The PDK used here is ASAP7 with modified .lib files: the timing, capacitance and power values were changed, while the .lef, .gds and wire RC files are unchanged. All results below are for the modified .lib, and differ from what the original PDK gives.

$ cat config.mk
export PLATFORM = asap7
export DESIGN_NAME = vr_rr_arbiter
export DESIGN_NICKNAME = d
export VERILOG_FILES = /design/src/rtl/vr_rr_arbiter.sv
export SDC_FILE = /design/constraint.sdc
export NUM_CORES = 1
export LEC_CHECK = 0
export ABC_AREA = 0
export BC_NLDM_LIB_FILES = /design/modified/asap7sc7p5t_AO_RVT_FF_nldm_211120.lib /design/modified/asap7sc7p5t_INVBUF_RVT_FF_nldm_220122.lib /design/modified/asap7sc7p5t_OA_RVT_FF_nldm_211120.lib /design/modified/asap7sc7p5t_SIMPLE_RVT_FF_nldm_211120.lib /design/modified/asap7sc7p5t_SEQ_RVT_FF_nldm_220123.lib
export BUFFER_PORTS_ARGS = -buffer_cell BUFx2_ASAP7_75t_R
export CORE_MARGIN = 1
export CORE_UTILIZATION = 50
export CORNER = BC
export CTS_CLUSTER_DIAMETER = 8
export DETAILED_ROUTE_END_ITERATION = 10
export PLACE_DENSITY = 0.9
export SLEW_MARGIN = 20
export SYNTH_ARGS = -nofsm -noshare
export SYNTH_HDL_FRONTEND = slang
export SYNTH_SLANG_ARGS = --single-unit
$ cat constraint.sdc
# times in ps, capacitances in fF
create_clock -name clk -period 262 [get_ports clk]
set_clock_uncertainty 15 [all_clocks]
set_input_delay 52.4 -clock clk [delete_from_list [all_inputs] [get_ports clk]]
set_output_delay 52.4 -clock clk [all_outputs]
set_load 5 [all_outputs]
$ cat src/rtl/vr_rr_arbiter.sv
// Shares one valid/ready sink among NUM_SRC sources, one beat per grant, round-robin or fixed priority.
// Latency: request to snk_valid 1 cycle, at most one beat per 2 cycles; a stalled sink holds the grant (never preempted).
module vr_rr_arbiter #(
  parameter int NUM_SRC     = 4,
  parameter int DATA_WIDTH  = 8,
  parameter int IDX_BITS    = 2,
  parameter int COUNT_WIDTH = 16
) (
  input  logic                           clk,
  input  logic                           reset,
  input  logic                           mode,
  input  logic [NUM_SRC-1:0]             src_valid,
  input  logic [NUM_SRC*DATA_WIDTH-1:0]  src_data,
  output logic [NUM_SRC-1:0]             src_ready,
  output logic                           snk_valid,
  output logic [DATA_WIDTH-1:0]          snk_data,
  input  logic                           snk_ready,
  output logic [IDX_BITS-1:0]            grant_idx,
  output logic                           busy,
  output logic [COUNT_WIDTH-1:0]         xfer_count
);

  localparam logic [0:0] IDLE = 1'b0;
  localparam logic [0:0] BUSY = 1'b1;

  logic [0:0]            state;
  logic [IDX_BITS-1:0]   last_ptr;
  logic [IDX_BITS-1:0]   rr_idx;
  logic [IDX_BITS-1:0]   fp_idx;
  logic [IDX_BITS-1:0]   hi_idx;
  logic                  hi_found;
  logic [IDX_BITS-1:0]   win_idx;
  logic                  any_valid;
  logic                  sel_valid;
  logic [DATA_WIDTH-1:0] sel_data;
  logic                  handshake;

  // Round-robin: first requester above last_ptr, otherwise wrap to the lowest requester.
  always_comb begin
    fp_idx   = '0;
    hi_idx   = '0;
    hi_found = 1'b0;
    for (int i = NUM_SRC - 1; i >= 0; i--) begin
      if (src_valid[i]) begin
        fp_idx = IDX_BITS'(i);
        if (IDX_BITS'(i) > last_ptr) begin
          hi_found = 1'b1;
          hi_idx   = IDX_BITS'(i);
        end
      end
    end
    rr_idx = hi_found ? hi_idx : fp_idx;
  end

  assign any_valid = |src_valid;
  assign win_idx   = mode ? fp_idx : rr_idx;

  always_comb begin
    sel_valid = 1'b0;
    sel_data  = '0;
    for (int i = 0; i < NUM_SRC; i++) begin
      if (grant_idx == IDX_BITS'(i)) begin
        sel_valid = src_valid[i];
        sel_data  = src_data[i*DATA_WIDTH +: DATA_WIDTH];
      end
    end
  end

  assign busy      = (state == BUSY);
  assign snk_valid = busy & sel_valid;
  assign snk_data  = busy ? sel_data : '0;
  assign handshake = busy & sel_valid & snk_ready;

  always_comb begin
    src_ready = '0;
    for (int i = 0; i < NUM_SRC; i++) begin
      src_ready[i] = busy && (grant_idx == IDX_BITS'(i)) && snk_ready;
    end
  end

  always_ff @(posedge clk or negedge reset) begin
    if (!reset) begin
      state      <= IDLE;
      grant_idx  <= '0;
      last_ptr   <= IDX_BITS'(NUM_SRC - 1);
      xfer_count <= '0;
    end else if (state == IDLE) begin
      if (any_valid) begin
        grant_idx <= win_idx;
        state     <= BUSY;
      end
    end else begin
      if (handshake) begin
        last_ptr   <= grant_idx;
        xfer_count <= xfer_count + COUNT_WIDTH'(1);
        state      <= IDLE;
      end else if (!sel_valid) begin
        // Source withdrew its request: release the grant without counting a beat.
        state <= IDLE;
      end
    end
  end

endmodule

$ cat asap7_excerpts/config.mk
# Some lines of asap7/config.mk
# The design's config.mk overrides what is set with ?=.
export DONT_USE_CELLS          = *x1p*_ASAP7* *xp*_ASAP7*
export DONT_USE_CELLS          += SDF* ICG*
export IO_PLACER_H             ?= M4
export IO_PLACER_V             ?= M5
export MIN_ROUTING_LAYER       ?= M2
export MIN_CLK_ROUTING_LAYER   ?= M4
export MAX_ROUTING_LAYER       ?= M7
$ cat asap7_excerpts/tech.lef
# Some lines of asap7/lef/asap7_tech_1x_201209.lef
LAYER M2
  TYPE ROUTING ;
  DIRECTION HORIZONTAL ;
  WIDTH 0.018 ;
  PITCH 0.045 0.036 ;
END M2
LAYER M3
  TYPE ROUTING ;
  DIRECTION VERTICAL ;
  PITCH 0.036 ;
  WIDTH 0.018 ;
END M3
LAYER M4
  TYPE ROUTING ;
  DIRECTION HORIZONTAL ;
  PITCH 0.048 ;
  WIDTH 0.024 ;
END M4
LAYER M5
  TYPE ROUTING ;
  DIRECTION VERTICAL ;
  PITCH 0.048 ;
  WIDTH 0.024 ;
END M5
LAYER M6
  TYPE ROUTING ;
  DIRECTION HORIZONTAL ;
  PITCH 0.064 ;
  WIDTH 0.032 ;
END M6
LAYER M7
  TYPE ROUTING ;
  DIRECTION VERTICAL ;
  PITCH 0.064 ;
  WIDTH 0.032 ;
  TYPE ROUTING ;
  DIRECTION VERTICAL ;
END M7
# Some lines of asap7/lef/asap7sc7p5t_28_R_1x_220121a.lef
SITE asap7sc7p5t
  CLASS CORE ;
  SIZE 0.054 BY 0.270 ;
END asap7sc7p5t
$ cat asap7_excerpts/setRC.tcl
# Some lines of asap7/setRC.tcl
# Resistance in kohm and capacitance in fF, per um of wire. Final timing uses extracted values instead.
set_layer_rc -layer M2 -resistance 4.62311E-02 -capacitance 1.84542E-01
set_layer_rc -layer M3 -resistance 3.63251E-02 -capacitance 1.53955E-01
set_layer_rc -layer M4 -resistance 2.03083E-02 -capacitance 1.89434E-01
set_layer_rc -layer M5 -resistance 1.93005E-02 -capacitance 1.71593E-01
set_layer_rc -layer M6 -resistance 1.18619E-02 -capacitance 1.76146E-01
set_layer_rc -layer M7 -resistance 1.25311E-02 -capacitance 1.47030E-01
set_wire_rc -signal -resistance 3.23151E-02 -capacitance 1.73323E-01
set_wire_rc -clock -resistance 5.13971E-02 -capacitance 1.44549E-01
$ cat asap7_excerpts/modified/cells.lib
/* modified .lib: these are not the original PDK's values */
/* Excerpt of the modified library that the flow read. Cells: for some kinds of gate, the type with
   the most total area after synthesis (run 1). Some cells of the worst setup path after synthesis
   (run 1) are included. Some of that path's arcs have their delay table, with only the index points
   near the path's slews and loads. Where several tables fit an arc's edges, the slowest sets its
   delay; tables that set no delay on this path are left out. The other tables are samples, cut to
   their first index points. All files have the units and conditions of the first. Everything else
   is left out. */
/* /design/modified/asap7sc7p5t_AO_RVT_FF_nldm_211120.lib (modified) */
library (asap7sc7p5t_AO_RVT_FF_nldm_211120) {
  delay_model : table_lookup;
  capacitive_load_unit (1,ff);
  leakage_power_unit : "1pW";
  time_unit : "1ps";
  voltage_unit : "1V";
  nom_voltage : 0.77;
  lu_table_template (delay_template_7x7_x1) {
    variable_1 : input_net_transition;
    variable_2 : total_output_net_capacitance;
  }
  power_lut_template (power_template_7x7_x1) {
    variable_1 : input_transition_time;
    variable_2 : total_output_net_capacitance;
  }
  cell (AO21x1_ASAP7_75t_R) {
    area : 0.08748;
    leakage_power () {
      value : 55.7703;
    }
    pin (Y) {
      direction : output;
      function : "(A1 * A2) + (B)";
      timing () {
        related_pin : "B";
        timing_sense : positive_unate;
        timing_type : combinational;
        when : "(!A1 * A2)";
        cell_fall (delay_template_7x7_x1) {
          index_1 ("5, 10");
          index_2 ("0.72, 1.44");
          values ( \
            "14.0867, 16.1388", \
            "15.1347, 17.1883" \
          );
        }
      }
      internal_power () {
        related_pin : "B";
        when : "(!A1 * !A2)";
        rise_power (power_template_7x7_x1) {
          index_1 ("5, 10, 20");
          index_2 ("0.72, 1.44, 2.88");
          values ( \
            "0.143247, 0.149986, 0.155831", \
            "0.136369, 0.141915, 0.147964", \
            "0.132342, 0.137369, 0.143757" \
          );
        }
      }
    }
    pin (A1) {
      direction : input;
      capacitance : 0.843211;
      rise_capacitance : 0.843211;
      fall_capacitance : 0.831772;
    }
    pin (A2) {
      direction : input;
      capacitance : 0.862475;
      rise_capacitance : 0.862475;
      fall_capacitance : 0.862241;
    }
    pin (B) {
      direction : input;
      capacitance : 0.86287;
      rise_capacitance : 0.852472;
      fall_capacitance : 0.86287;
    }
  }
}
/* /design/modified/asap7sc7p5t_INVBUF_RVT_FF_nldm_220122.lib (modified) */
library (asap7sc7p5t_INVBUF_RVT_FF_nldm_211120) {
  lu_table_template (delay_template_7x7_x1) {
    variable_1 : input_net_transition;
    variable_2 : total_output_net_capacitance;
  }
  cell (BUFx2_ASAP7_75t_R) {
    area : 0.0729;
    leakage_power () {
      value : 79.1505;
    }
    pin (Y) {
      direction : output;
      function : "A";
      timing () {
        related_pin : "A";
        timing_sense : positive_unate;
        timing_type : combinational;
        cell_fall (delay_template_7x7_x1) {
          index_1 ("10, 20, 40, 80");
          index_2 ("2.88, 5.76, 11.52, 23.04");
          values ( \
            "15.5206, 18.9282, 25.1741, 37.3003", \
            "18.3415, 21.7515, 27.9594, 40.079", \
            "22.737, 26.2633, 32.5527, 44.6878", \
            "28.8611, 32.4845, 38.9481, 51.051" \
          );
        }
      }
    }
    pin (A) {
      direction : input;
      capacitance : 0.652057;
      rise_capacitance : 0.652057;
      fall_capacitance : 0.651678;
    }
  }
  cell (INVx1_ASAP7_75t_R) {
    area : 0.04374;
    leakage_power () {
      value : 33.9208;
    }
    pin (Y) {
      direction : output;
      function : "!A";
      timing () {
        related_pin : "A";
        timing_sense : negative_unate;
        timing_type : combinational;
        cell_rise (delay_template_7x7_x1) {
          index_1 ("5, 10");
          index_2 ("0.72, 1.44, 2.88");
          values ( \
            "4.7877, 6.60815, 10.1729", \
            "6.15016, 8.15834, 11.707" \
          );
        }
      }
    }
    pin (A) {
      direction : input;
      capacitance : 0.758925;
      rise_capacitance : 0.758883;
      fall_capacitance : 0.758925;
    }
  }
}
/* /design/modified/asap7sc7p5t_OA_RVT_FF_nldm_211120.lib (modified) */
library (asap7sc7p5t_OA_RVT_FF_nldm_211120) {
  lu_table_template (delay_template_7x7_x1) {
    variable_1 : input_net_transition;
    variable_2 : total_output_net_capacitance;
  }
  cell (OA211x2_ASAP7_75t_R) {
    area : 0.11664;
    leakage_power () {
      value : 98.883;
    }
    pin (Y) {
      direction : output;
      function : "(A1 * B * C) + (A2 * B * C)";
      timing () {
        related_pin : "A2";
        timing_sense : positive_unate;
        timing_type : combinational;
        cell_fall (delay_template_7x7_x1) {
          index_1 ("5, 10, 20");
          index_2 ("1.44, 2.88, 5.76");
          values ( \
            "18.7, 21.0496, 24.868", \
            "19.7883, 22.1286, 25.9521", \
            "22.358, 24.6986, 28.4801" \
          );
        }
      }
    }
    pin (A1) {
      direction : input;
      capacitance : 0.643988;
      rise_capacitance : 0.6386;
      fall_capacitance : 0.643988;
    }
    pin (A2) {
      direction : input;
      capacitance : 0.678799;
      rise_capacitance : 0.67838;
      fall_capacitance : 0.678799;
    }
    pin (B) {
      direction : input;
      capacitance : 0.52005;
      rise_capacitance : 0.52005;
      fall_capacitance : 0.512046;
    }
    pin (C) {
      direction : input;
      capacitance : 0.532241;
      rise_capacitance : 0.532241;
      fall_capacitance : 0.522579;
    }
  }
}
/* /design/modified/asap7sc7p5t_SIMPLE_RVT_FF_nldm_211120.lib (modified) */
library (asap7sc7p5t_SIMPLE_RVT_FF_nldm_250407) {
  lu_table_template (delay_template_7x7) {
    variable_1 : input_net_transition;
    variable_2 : total_output_net_capacitance;
  }
  power_lut_template (power_template_7x7) {
    variable_1 : input_transition_time;
    variable_2 : total_output_net_capacitance;
  }
  cell (AND2x2_ASAP7_75t_R) {
    area : 0.08748;
    cell_leakage_power : 106.926;
    leakage_power () {
      value : 106.926;
    }
    pin (Y) {
      direction : output;
      function : "(A * B)";
      timing () {
        related_pin : "B";
        timing_sense : positive_unate;
        timing_type : combinational;
        cell_fall (delay_template_7x7) {
          index_1 ("20, 40");
          index_2 ("1.44, 2.88");
          values ( \
            "30.2191, 33.8063", \
            "37.9632, 41.7772" \
          );
        }
      }
      internal_power () {
        related_pin : "B";
        rise_power (power_template_7x7) {
          index_1 ("5, 10, 20");
          index_2 ("1.44, 2.88");
          values ( \
            "0.825788, 0.853364", \
            "0.813301, 0.837405", \
            "0.797587, 0.812496" \
          );
        }
      }
    }
    pin (A) {
      direction : input;
      capacitance : 0.72953;
      rise_capacitance : 0.72953;
      fall_capacitance : 0.714964;
    }
    pin (B) {
      direction : input;
      capacitance : 0.744344;
      rise_capacitance : 0.743219;
      fall_capacitance : 0.744344;
    }
  }
  cell (NAND2x1_ASAP7_75t_R) {
    area : 0.08748;
    cell_leakage_power : 85.4367;
    leakage_power () {
      value : 85.4367;
    }
    pin (Y) {
      direction : output;
      function : "(!A) + (!B)";
      timing () {
        related_pin : "A";
        timing_sense : negative_unate;
        timing_type : combinational;
        cell_rise (delay_template_7x7) {
          index_1 ("5, 10, 20");
          index_2 ("0.72, 1.44");
          values ( \
            "9.15083, 11.5135", \
            "11.0849, 13.4617", \
            "14.5073, 17.3353" \
          );
        }
      }
    }
    pin (A) {
      direction : input;
      capacitance : 1.39188;
      rise_capacitance : 1.39188;
      fall_capacitance : 1.34845;
    }
    pin (B) {
      direction : input;
      capacitance : 1.39391;
      rise_capacitance : 1.39183;
      fall_capacitance : 1.39391;
    }
  }
  cell (NOR2x1_ASAP7_75t_R) {
    area : 0.08748;
    cell_leakage_power : 59.6348;
    leakage_power () {
      value : 59.6348;
    }
    pin (Y) {
      direction : output;
      function : "(!A * !B)";
      timing () {
        related_pin : "A";
        timing_sense : negative_unate;
        timing_type : combinational;
        cell_rise (delay_template_7x7) {
          index_1 ("5, 10");
          index_2 ("0.72, 1.44, 2.88");
          values ( \
            "10.1594, 12.9879, 18.5201", \
            "11.9842, 14.903, 20.4629" \
          );
        }
      }
    }
    pin (A) {
      direction : input;
      capacitance : 1.13302;
      rise_capacitance : 1.09486;
      fall_capacitance : 1.13302;
    }
    pin (B) {
      direction : input;
      capacitance : 1.14836;
      rise_capacitance : 1.14836;
      fall_capacitance : 1.14632;
    }
  }
  cell (OR2x2_ASAP7_75t_R) {
    area : 0.08748;
    cell_leakage_power : 135.635;
    leakage_power () {
      value : 135.635;
    }
    pin (Y) {
      direction : output;
      function : "(A) + (B)";
      timing () {
        related_pin : "A";
        timing_sense : positive_unate;
        timing_type : combinational;
        cell_rise (delay_template_7x7) {
          index_1 ("5, 10, 20");
          index_2 ("1.44, 2.88, 5.76");
          values ( \
            "17.1404, 19.9668, 24.9493", \
            "19.0133, 21.8323, 26.8241", \
            "22.5431, 25.362, 30.3406" \
          );
        }
      }
    }
    pin (A) {
      direction : input;
      capacitance : 0.700425;
      rise_capacitance : 0.685043;
      fall_capacitance : 0.700425;
    }
    pin (B) {
      direction : input;
      capacitance : 0.697891;
      rise_capacitance : 0.697891;
      fall_capacitance : 0.697195;
    }
  }
  cell (TIEHIx1_ASAP7_75t_R) {
    area : 0.04374;
    cell_leakage_power : 0.856198;
    leakage_power () {
      value : 0.856198;
    }
    pin (H) {
      direction : output;
      function : "1";
    }
  }
  cell (XNOR2x2_ASAP7_75t_R) {
    area : 0.16038;
    cell_leakage_power : 128.123;
    leakage_power () {
      value : 128.123;
    }
    pin (Y) {
      direction : output;
      function : "(A * B) + (!A * !B)";
      timing () {
        related_pin : "A";
        timing_sense : non_unate;
        timing_type : combinational;
        cell_rise (delay_template_7x7) {
          index_1 ("5, 10");
          index_2 ("1.44, 2.88");
          values ( \
            "24.0529, 26.6831", \
            "25.3932, 28.0297" \
          );
        }
      }
    }
    pin (A) {
      direction : input;
      capacitance : 1.22293;
      rise_capacitance : 1.21569;
      fall_capacitance : 1.22293;
    }
    pin (B) {
      direction : input;
      capacitance : 1.1462;
      rise_capacitance : 1.1462;
      fall_capacitance : 1.03759;
    }
  }
}
/* /design/modified/asap7sc7p5t_SEQ_RVT_FF_nldm_220123.lib (modified) */
library (asap7sc7p5t_SEQ_RVT_FF_nldm_220123) {
  lu_table_template (delay_template_7x7) {
    variable_1 : input_net_transition;
    variable_2 : total_output_net_capacitance;
  }
  power_lut_template (passive_power_template_7x1) {
    variable_1 : input_transition_time;
  }
  cell (DFFASRHQNx1_ASAP7_75t_R) {
    area : 0.37908;
    leakage_power () {
      value : 257.406;
    }
    pin (QN) {
      direction : output;
      function : "IQN";
      timing () {
        related_pin : "CLK";
        timing_sense : non_unate;
        timing_type : rising_edge;
        cell_fall (delay_template_7x7) {
          index_1 ("5, 10");
          index_2 ("2.88, 5.76");
          values ( \
            "50.9647, 61.465", \
            "52.641, 63.1381" \
          );
        }
      }
    }
    pin (CLK) {
      direction : input;
      capacitance : 0.548436;
      rise_capacitance : 0.548436;
      fall_capacitance : 0.548224;
      internal_power () {
        when : "(!D * !RESETN * !SETN * !QN)";
        rise_power (passive_power_template_7x1) {
          index_1 ("5, 10, 20");
          values ( \
            "0.618825, 0.609871, 0.601198" \
          );
        }
      }
    }
    pin (D) {
      direction : input;
      capacitance : 0.679538;
      rise_capacitance : 0.679538;
      fall_capacitance : 0.676357;
    }
    pin (RESETN) {
      direction : input;
      capacitance : 0.875171;
      rise_capacitance : 0.875171;
      fall_capacitance : 0.87233;
    }
    pin (SETN) {
      direction : input;
      capacitance : 1.26926;
      rise_capacitance : 1.2667;
      fall_capacitance : 1.26926;
    }
    ff (IQN,IQNN) {
      clear : "!SETN";
      clocked_on : "CLK";
      next_state : "!D";
      preset : "!RESETN";
    }
  }
}
(results with the modified .lib)
# --- Word-level counts from Yosys, hierarchy flattened ---
# Index checks and enable logic that the tools add are counted.
totals:
  ff_bits: 21
  word_cells: 57
classes:
  addsub: 1
  magnitude_cmp: 3
  n_eq_ne: 3
  n_mux: 31
  bitwise: 3
  reduce_logical: 12
ops:
  columns: ["op", "count"]
  rows:
  - ["8-bit two-way mux", 5]
  - ["2-bit two-way mux", 12]
  - ["16-bit by 1-bit adder with 16-bit output (second input constant)", 1]
  - ["1-bit two-way mux", 14]
  - ["1-bit logical AND", 8]
  - ["2-bit equality test (second input constant)", 2]
  - ["2-bit > comparator (first input constant)", 2]
  - ["2-bit AND reduction", 2]
  - ["4-bit OR reduction", 1]
  - ["1-bit AND", 2]
  - ["2-bit by 1-bit equality test with 1-bit output (second input constant)", 1]
  - ["1-bit by 2-bit > comparator with 1-bit output (first input constant)", 1]
  - ["2-bit zero test", 1]
  - ["1-bit inverter", 1]

# --- Depth between registers and ports, before layout ---
# Gate-level depths: netlist (run 1).
logic_depth:
  ltp_word: 9
  mapped_depth: 6

# --- Least setup slack after synthesis (run 1) ---
# Ideal clock, no wire load.
synth_path:
  kind: "reg2out"
  from: "register grant_idx[0]"
  to: "output port snk_data[0]"
  t_arrival_ps: 171.3
  path_slack_ps: 23.3
  stages_incl_launch_ff: 6
  path_cell_list: "DFFASRHQNx1 > BUFx2 > BUFx2 > AND2x2 > AO21x1 > OA211x2"
synth_between:
  elab_chain_cells: 6
synth_lines:
  columns: ["element", "line", "text"]
  rows:
  - ["start: declaration", "18", "output logic [IDX_BITS-1:0] grant_idx,"]
  - ["start signal: assignment", "89", "grant_idx <= win_idx;"]
  - ["2-bit zero test", "62", "if (grant_idx == IDX_BITS'(i)) begin"]
  - ["8-bit two-way mux (3 in series)", "62", null]
  - ["8-bit two-way mux (*)", "62", null]
  - ["8-bit two-way mux (*)", "71", "assign snk_data = busy ? sel_data : '0;"]
  - ["end: declaration", "16", "output logic [DATA_WIDTH-1:0] snk_data,"]
# Mark *: on every way between the ends. The rest lies on a longest branch, timed or not.

# --- Final worst setup path (run 1) ---
layout_path:
  from: "register grant_idx[0]"
  to: "output port snk_data[2]"
# Same word-level chain as after synthesis.

# --- Cells and area after synthesis (run 1), for the excerpt's cell types ---
synth_cell_usage:
  columns: ["cell_type", "count", "total_area_um2"]
  rows:
  - ["DFFASRHQNx1", 21, 7.961]
  - ["AND2x2", 23, 2.012]
  - ["AO21x1", 22, 1.925]
  - ["XNOR2x2", 8, 1.283]
  - ["OA211x2", 9, 1.050]
  - ["OR2x2", 12, 1.050]
  - ["INVx1", 23, 1.006]
  - ["BUFx2", 7, 0.510]
  - ["NOR2x1", 4, 0.350]
  - ["NAND2x1", 1, 0.087]
  - ["TIEHIx1", 1, 0.044]
  - ["types not in the excerpt (19)", 42, 5.016]
  - ["total", 173, 22.293]

# --- Cell delays on the worst setup path before layout (run 1) ---
# Ideal clock, no wire load.
synth_path_start:
  kind: "reg2out"
  launch_clock_arrival_ps: 0.0
synth_arcs:
  columns: ["cell_type", "pins", "edges", "in_slew_ps", "load_cap_fF", "arc_delay_ps"]
  rows:
  - ["DFFASRHQNx1", "CLK to QN", "rise to fall", 0.0, 3.64, 52.1]
  - ["BUFx2", "A to Y", "fall to fall", 33.2, 7.30, 26.4]
  - ["BUFx2", "A to Y", "fall to fall", 19.4, 8.31, 24.3]
  - ["AND2x2", "B to Y", "fall to fall", 21.2, 0.86, 29.2]
  - ["AO21x1", "B to Y", "fall to fall", 9.8, 0.68, 15.0]
  - ["OA211x2", "A2 to Y", "fall to fall", 7.1, 5.00, 24.3]
synth_path_end:
  t_arrival_ps: 171.3
  required_time_ps: 194.6
  path_slack_ps: 23.3

(results with the modified .lib)
==> results.cfg, run 1 <==
[die]
core-area_sq_um = 43.0
die_x_um = 8.68
die_area_sq_um = 75.3
dieHeight_um = 8.68
initial_core_util_pct = 51.8
io-pin-count = 72
num_rows = 24

[final_layout]
syn_to_final_growth_pct = 44.9
postLayoutCellArea_sq_um = 32.3
fin_cells = 325
layout-drive-gt1-share_pct = 56.7
multi_input_area_sq_um = 13.1
seq_area_sq_um = 7.96
final_nets = 318
antenna_cells = 0
final_util_pct = 75.1
fillers = 208

[logic_synthesis]
synth_fa_ha_area_share_pct = 0
synth_top_flop_cell = DFFASRHQNx1
synth_area_per_cell_sq_um = 0.129
synth-seq-area-share_pct = 35.7
synth_top_area_share_pct = 35.7
postSynth.asyncResetShare_pct = 100
synth_comb_area_leader = simple AND/OR/NAND/NOR gates
synth_compound_area_share_pct = 20.3
ys_warn_count = 1
synth_top_area_cell = DFFASRHQNx1
synthCells = 173
synth_cell_types = 30
synthXorXnorAreaFrac_pct = 9.68
synthSimpleGateAreaFrac_pct = 26.4
synth_seq_cells = 21
synth_area_leaders = DFFASRHQNx1 (36%), AND2x2 (9.0%), AO21x1 (8.6%)
synth_area_sq_um = 22.3

[global_routing]
first_global_vias = 1860
grt_start_max_net_pins = 22
overflow = 0
grt_pass1_wl_um = 843
grt.total_usage_pct = 8.62

[outcome]
violations = setup timing
status = complete, but fails checks

[timing]
maxSlewHeadroom_pct = 78.2
min_period_ps = 276
fin_crit_sh_pct = 105
finalSetupViolCount = 9
finalWorstSetupSlack_ps = -14.1
finalMaxSlewViolations = 0
tightest_slew_ps = 69.8
rsz0062_at_grt = yes
hold_viol_final = 0
clock.fmax_mhz = 3620

[place]
routabilityCongestion = 0.521
port_buffers = 71
preCtsSetupSlack_ps = 11.3
place_hpwl_um = 404
placed_cell_area_sq_um = 30.2
dp.cells = 315

[route]
m2_length_um = 171
wl_m3_um = 258
vias = 1999
dr_wl_m4_um = 57
avgRoutedWirePerCell_um = 1.65
drtAntennaViolNets = 0
drc = 0
routed_wl_um = 535
drt-vias-per-instance = 6.15
detail_route.iter0.violations = 29
dr.pass1.iters = 3

[critical_path]
reg2reg_slack_ps = 7
crit_fanout = 5
critPathRequiredTime_ps = 195
cp.buffers_inverters = 3
cp_common_cell = BUFx6f
crit_path_cell_trace = BUFx3, BUFx6f, AND2x4, AO21x1, OR2x2, OA211x2, BUFx6f
cp_data_arrival_time_ps = 209
rr_worst_depth = 9
slowest_stage = DFFASRHQNx1
start_kind = flip-flop
reg2reg_from = grant_idx[0]
crit_family = flip-flops
reg2reg_to = xfer_count[5]
critPathMaxStageDelay_ps = 52
path_class = reg2out
cp-end-kind = output pin

[power_and_ir_drop]
power_density_mw_per_mm2 = 39100
power_leakage_nw = 20.2
ir_drop_mv = 8.79

[min_path]
hp-class = in2async

[clocking]
cts-root-buf = BUFx2
cts.path.max_buffers = 2
cts_tree = built
htree_levels = 1
cts_sinks = 21
cts_buffers = 3
clk_latency_ps = 33
clk_pin_slew_ps = 27
cts_hold_buf = 0

[flow_run]
drv_cap = 0
-- metal layers --
layer	up-vias	track usage [%]	part of all wire (%)
M5	0	4.52	8.6
M7	-	0	0
M2	1026	18.4	32
M4	52	2.65	11
M3	161	16.7	48
M6	0	0	0
M1	760	-	-
-- cells in the mapped netlist, types with 2 or more instances --
master       instances
INVx1               23
OR2x2               12
AO32x1               4
AO21x1              22
OR3x1                7
AND3x1               2
DFFASRHQNx1         21
OR4x1                3
AOI22x1              3
OA21x2               2
BUFx2                7
OA211x2              9
XNOR2x2              8
NOR2x1               4
AND2x2              23
OR4x2                4
XNOR2x1              5
OAI21x1              2
-- per-stage QoR --
step | setup TNS (ps) | hold WS (ps) | total power [mW]
4_1_cts | -87.0 | 6.23 | 1.21
3_3_place_gp | 0 | 35.7 | 1.01
2_1_floorplan | 0 | 9.29 | 0.810
5_1_grt | -131 | 4.10 | 1.29
6_report | -93.7 | 3.55 | 1.26
3_5_place_dp | 0 | 36.0 | 1.01
-- state kept, by name, indices dropped and copies added, names as in the netlist --
signal / flops
grant_idx: 2
busy: 1
last_ptr: 2
xfer_count: 16
-- area by class of cell --
type / instances / share of cell area [%]
tie cells: 21 / 2.84
clock buffers: 4 / 1.40
well taps: 48 / 4.33
flip-flops and latches: 21 / 24.6
multi-input cells: 119 / 40.5
inverters: 24 / 3.34
repair buffers: 88 / 22.9
-- cells in the final DEF (no fill, tap or decap), types with 2 or more instances in the layout --
cell type	synthesis	final
INVx2	1	2
OA21x2	2	2
OR4x1	3	3
OA211x2	9	9
XNOR2x2	8	8
OR2x2	12	12
AND2x4	1	10
AO32x1	4	4
AND3x1	2	2
OR4x2	4	4
NOR2x1	4	4
AND2x2	23	14
DFFASRHQNx1	21	21
BUFx2	7	65
OAI21x1	2	2
BUFx3	0	15
INVx1	23	22
XNOR2x1	5	5
OR3x1	7	7
AO21x1	22	22
BUFx6f	1	10
AOI22x1	3	3
TIEHIx1	1	21
-- cell families after synthesis --
family | count (synthesis)
AO/OA/AOI/OAI | 44
XOR/XNOR | 13
buffers and inverters | 32
flip-flops | 21
other | 1
AND/OR/NAND/NOR | 62
-- how the worst max path moves through the flow --
| stage | startpoint | endpoint | slack [ps] | depth (start not counted) |
|---|---|---|---|---|
| floorplan | grant_idx[0] | snk_data[0] | 23 | 5 |
| global placement | grant_idx[0] | snk_data[2] | 13 | 6 |
| detailed placement | grant_idx[0] | snk_data[4] | 11 | 6 |
| CTS | grant_idx[0] | snk_data[5] | -12 | 7 |
| global route | grant_idx[0] | snk_data[2] | -18 | 7 |
| finish | grant_idx[0] | snk_data[2] | -14 | 7 |
-- repair_timing --
action | 4_1_cts | 5_1_grt
pin swaps | 0 | 3
setup buffers | 4 | 3
endpoints found under the setup margin | 10 | 11
resized for setup | 23 | 15
-- where the power goes --
| group | internal, mW | switching [mW] | total, mW |
|---|---|---|---|
| sequential | 0.253 | 0.0344 | 0.288 |
| clock | 0.0704 | 0.0417 | 0.112 |
| combinational | 0.510 | 0.354 | 0.863 |
Power figures use the tool's default switching activity.
==> run 2: changes to the inputs <==
- CORE_UTILIZATION: 50 -> 40
- PLACE_DENSITY: 0.9 -> 0.77
(results with the modified .lib)
==> results.cfg, run 2 (synthesis results as in run 1) <==
[final_layout]
syn_to_final_growth_pct = 40.1
layout-drive-gt1-share_pct = 56.3
final_nets = 318
seq_area_sq_um = 7.96
antenna_cells = 0
top_register = xfer_count
layout_commonest_cell = BUFx2
final_cell_mix = BUFx2 (74), INVx1 (23), AND2x2 (23)
largestRegisters = xfer_count (16), grant_idx (2), last_ptr (2)
multi_input_area_sq_um = 12.6
fin_cells = 331
final_util_pct = 57.9
largest_register_ffs = 16
postLayoutCellArea_sq_um = 31.2
fillers = 323

[route]
m2_length_um = 188
drtAntennaViolNets = 0
vias = 1947
dr.pass1.iters = 2
avgRoutedWirePerCell_um = 1.53
routed_wl_um = 507
detail_route.iter0.violations = 45
dr_wl_m4_um = 60
drt-vias-per-instance = 5.88
drc = 0
wl_m3_um = 226

[clocking]
cts_sinks = 21
cts.path.max_buffers = 2
cts-root-buf = BUFx2
htree_levels = 1
cts_tree = built
cts_buffers = 3
clk_pin_slew_ps = 24
clk_latency_ps = 32

[timing]
fin_crit_sh_pct = 108
setup_tns_ps = -167
finalMaxSlewViolations = 0
holdWs_ps = 7.24
min_period_ps = 284
clock.fmax_mhz = 3520
finalWorstSetupSlack_ps = -21.7
rsz0062_at_grt = yes
finalSetupViolCount = 10
maxSlewHeadroom_pct = 79.2
tightest_slew_ps = 66.6
hold_viol_final = 0

[place]
placed_cell_area_sq_um = 30.3
routabilityCongestion = 0.521
preCtsSetupSlack_ps = 7.24
port_buffers = 71
dp.cells = 320
place_hpwl_um = 408

[global_routing]
overflow = 0
grt_start_max_net_pins = 22
first_global_vias = 1941
grt.total_usage_pct = 7.05
grt_pass1_wl_um = 820

[critical_path]
cp-end-kind = output pin
slowest_stage = DFFASRHQNx1
crit_family = buffers and inverters
critPathMaxStageDelay_ps = 61
crit_fanout = 7
cp.buffers_inverters = 3
crit_path_cell_trace = INVx1, BUFx3, AO21x1, OR2x2, OA211x2, BUFx2
critPathRequiredTime_ps = 195
path_class = reg2out
start_kind = flip-flop
cp_data_arrival_time_ps = 216

[power_and_ir_drop]
power_frac_comb_pct = 67.8
power.internal_mw = 0.720
p_total_mw = 1.13
power_leakage_nw = 18.5
p_clk_share_pct = 6.6
ir_drop_mv = 7.71
p_sw_mw = 0.407
p_sw_share_pct = 36.1
power_density_mw_per_mm2 = 36100
seqPwrFrac_pct = 25.7

[die]
initial_core_util_pct = 41.3
dieHeight_um = 9.47
num_rows = 27
die_x_um = 9.47
io-pin-count = 72
die_area_sq_um = 89.6
core-area_sq_um = 53.9

[outcome]
status = complete, but fails checks
violations = setup timing

[min_path]
hp-class = in2async

[flow_run]
drv_cap = 0
-- run 2: cell count changes in the layout (fill, tap and decap cells not counted), moves of 7 or more --
cell    before  now
AND2x2      14   23
AND2x4      10    1
BUFx2       65   74
BUFx6f      10    3
-- run 2: area by class of cell --
type / count / share of cell area, %
Multi-Input combinational cell: 119 / 40.2
Sequential cell: 21 / 25.5
Timing Repair Buffer: 88 / 21.9
Tap cell: 54 / 5.04
Inverter: 24 / 3.41
Tie cell: 21 / 2.94
Clock buffer: 4 / 0.934
-- run 2: repair_timing --
item | CTS | global route
hold buffers | 0 | 0
setup buffers | 6 | 1
setup endpoints to repair | 12 | 12
resized for setup | 1 | 0
-- run 2: metal layers --
metal | track usage [%] | share of wire, %
M2 | 16.1 | 37
M3 | 13.4 | 45
M4 | 2.31 | 12
M5 | 2.71 | 6.1
M6 | 0 | 0
M7 | 0 | 0
-- run 2: final timing paths --
kind	start	to	slack [ps]	cells after the start
setup / recovery	grant_idx[0]	snk_data[3]	-22	6
hold / removal	reset	xfer_count[5]	7	1
setup reg to reg	grant_idx[0]	xfer_count[5]	6	8
hold reg to reg	xfer_count[6]	xfer_count[6]	37	2
max in group asynchronous	reset	last_ptr[1]	188	1
min in group clk	snk_ready	busy	12	2
-- run 2: power groups by stage --
stage / Clock (mW) / Combinational, mW / Sequential [mW]
after CTS: 0.0741 / 0.758 / 0.291
after detailed placement: 0 / 0.708 / 0.303
after global routing: 0.0775 / 0.787 / 0.291
final: 0.0738 / 0.764 / 0.289
after global placement: 0 / 0.706 / 0.302
after floorplan: 0 / 0.513 / 0.297
==> run 3: changes to the inputs <==
- CORE_MARGIN: 1 -> 1.5
- PLACE_DENSITY: 0.77 -> 0.79
- clock period: 262 -> 260 ps (I/O delays scaled with it)
(results with the modified .lib)
==> results.cfg, run 3 (synthesis results as in run 1) <==
[outcome]
status = complete, but fails checks
violations = setup timing

[critical_path]
cp.buffers_inverters = 3
path_class = reg2out
crit_family = buffers and inverters
crit_path_cell_trace = INVx1, BUFx6f, AO21x1, OR2x2, OA211x2, BUFx2
critPathMaxStageDelay_ps = 57
slowest_stage = DFFASRHQNx1
start_kind = flip-flop
critPathRequiredTime_ps = 193
crit_fanout = 19
cp-end-kind = output pin
cp_data_arrival_time_ps = 212

[timing]
finalMaxSlewViolations = 0
maxSlewHeadroom_pct = 77.5
clock.fmax_mhz = 3580
min_period_ps = 279
finalSetupViolCount = 9
tightest_slew_ps = 71.9
holdWs_ps = 4.87
fin_crit_sh_pct = 107
hold_viol_final = 0
rsz0062_at_grt = yes
finalWorstSetupSlack_ps = -19.4
setup_tns_ps = -160

[die]
num_rows = 27
io-pin-count = 72
die_area_sq_um = 110
dieHeight_um = 10.5
die_x_um = 10.5
core-area_sq_um = 54.3
initial_core_util_pct = 41.0

[final_layout]
final_cell_mix = BUFx2 (72), INVx1 (23), AO21x1 (22)
final_util_pct = 57.6
layout_commonest_cell = BUFx2
syn_to_final_growth_pct = 40.4
top_register = xfer_count
fin_cells = 329
antenna_cells = 0
largest_register_ffs = 16
postLayoutCellArea_sq_um = 31.3
layout-drive-gt1-share_pct = 56.0
multi_input_area_sq_um = 12.7
fillers = 315
final_nets = 316
seq_area_sq_um = 7.96
largestRegisters = xfer_count (16), grant_idx (2), last_ptr (2)

[clocking]
cts_hold_buf = 0
cts_sinks = 21
clk_pin_slew_ps = 24
clk_latency_ps = 31
cts_tree = built
htree_levels = 1
cts-root-buf = BUFx2
cts.path.max_buffers = 2
cts_buffers = 3

[flow_run]
drv_cap = 0

[power_and_ir_drop]
ir_drop_mv = 7.19
power_density_mw_per_mm2 = 36600
power_leakage_nw = 18.7
p_total_mw = 1.15

[route]
drt-vias-per-instance = 5.97
vias = 1964
avgRoutedWirePerCell_um = 1.66
dr.pass1.iters = 3
detail_route.iter0.violations = 50
drtAntennaViolNets = 0
routed_wl_um = 545
drc = 0

[place]
place_hpwl_um = 439
port_buffers = 71
preCtsSetupSlack_ps = 3.16
placed_cell_area_sq_um = 30.3
dp.cells = 320
routabilityCongestion = 0.512

[global_routing]
first_global_vias = 1851
overflow = 0
grt_start_max_net_pins = 22
grt.total_usage_pct = 5.94
grt_pass1_wl_um = 869

[min_path]
hp-class = in2async
==> run 3: worst paths after layout <==
path	slack [ps]	depth (start not counted)	endpoint	from
hold / removal	5	1	xfer_count[5]	reset
setup / recovery	-19	6	snk_data[6]	grant_idx[0]
hold reg to reg	36	2	xfer_count[6]	xfer_count[6]
min in group clk	13	2	busy	snk_ready
max in group asynchronous	185	1	last_ptr[1]	reset
setup reg to reg	7	7	xfer_count[5]	grant_idx[0]
==> run 3: layout make-up <==
class | count | share of cell area, %
multi-input cells | 119 | 40.5
flip-flops and latches | 21 | 25.4
repair buffers | 86 | 21.7
well taps | 54 | 5.03
inverters | 24 | 3.40
tie cells | 21 | 2.94
clock buffers | 4 | 0.932
==> run 3: where the power goes <==
part	total, mW	internal, mW	switching [mW]
logic	0.785	0.442	0.344
clock network	0.0741	0.0352	0.0390
registers	0.286	0.255	0.0307
==> run 3: repair_timing <==
| action | CTS | global route |
|---|---|---|
| pin swaps | 1 | 1 |
| setup endpoints to repair | 13 | 11 |
| gates cloned | 0 | 0 |
| gates resized for setup | 10 | 1 |
| setup buffers | 6 | 0 |
==> run 3: layer usage <==
layer  up-vias  track usage [%]  wire length [um]
M1         753                -                 -
M2        1026             13.4               194
M3         149             11.4               252
M4          36             2.12                64
M5           0             2.04                34
M6           0                0                 0
M7           -                0                 0
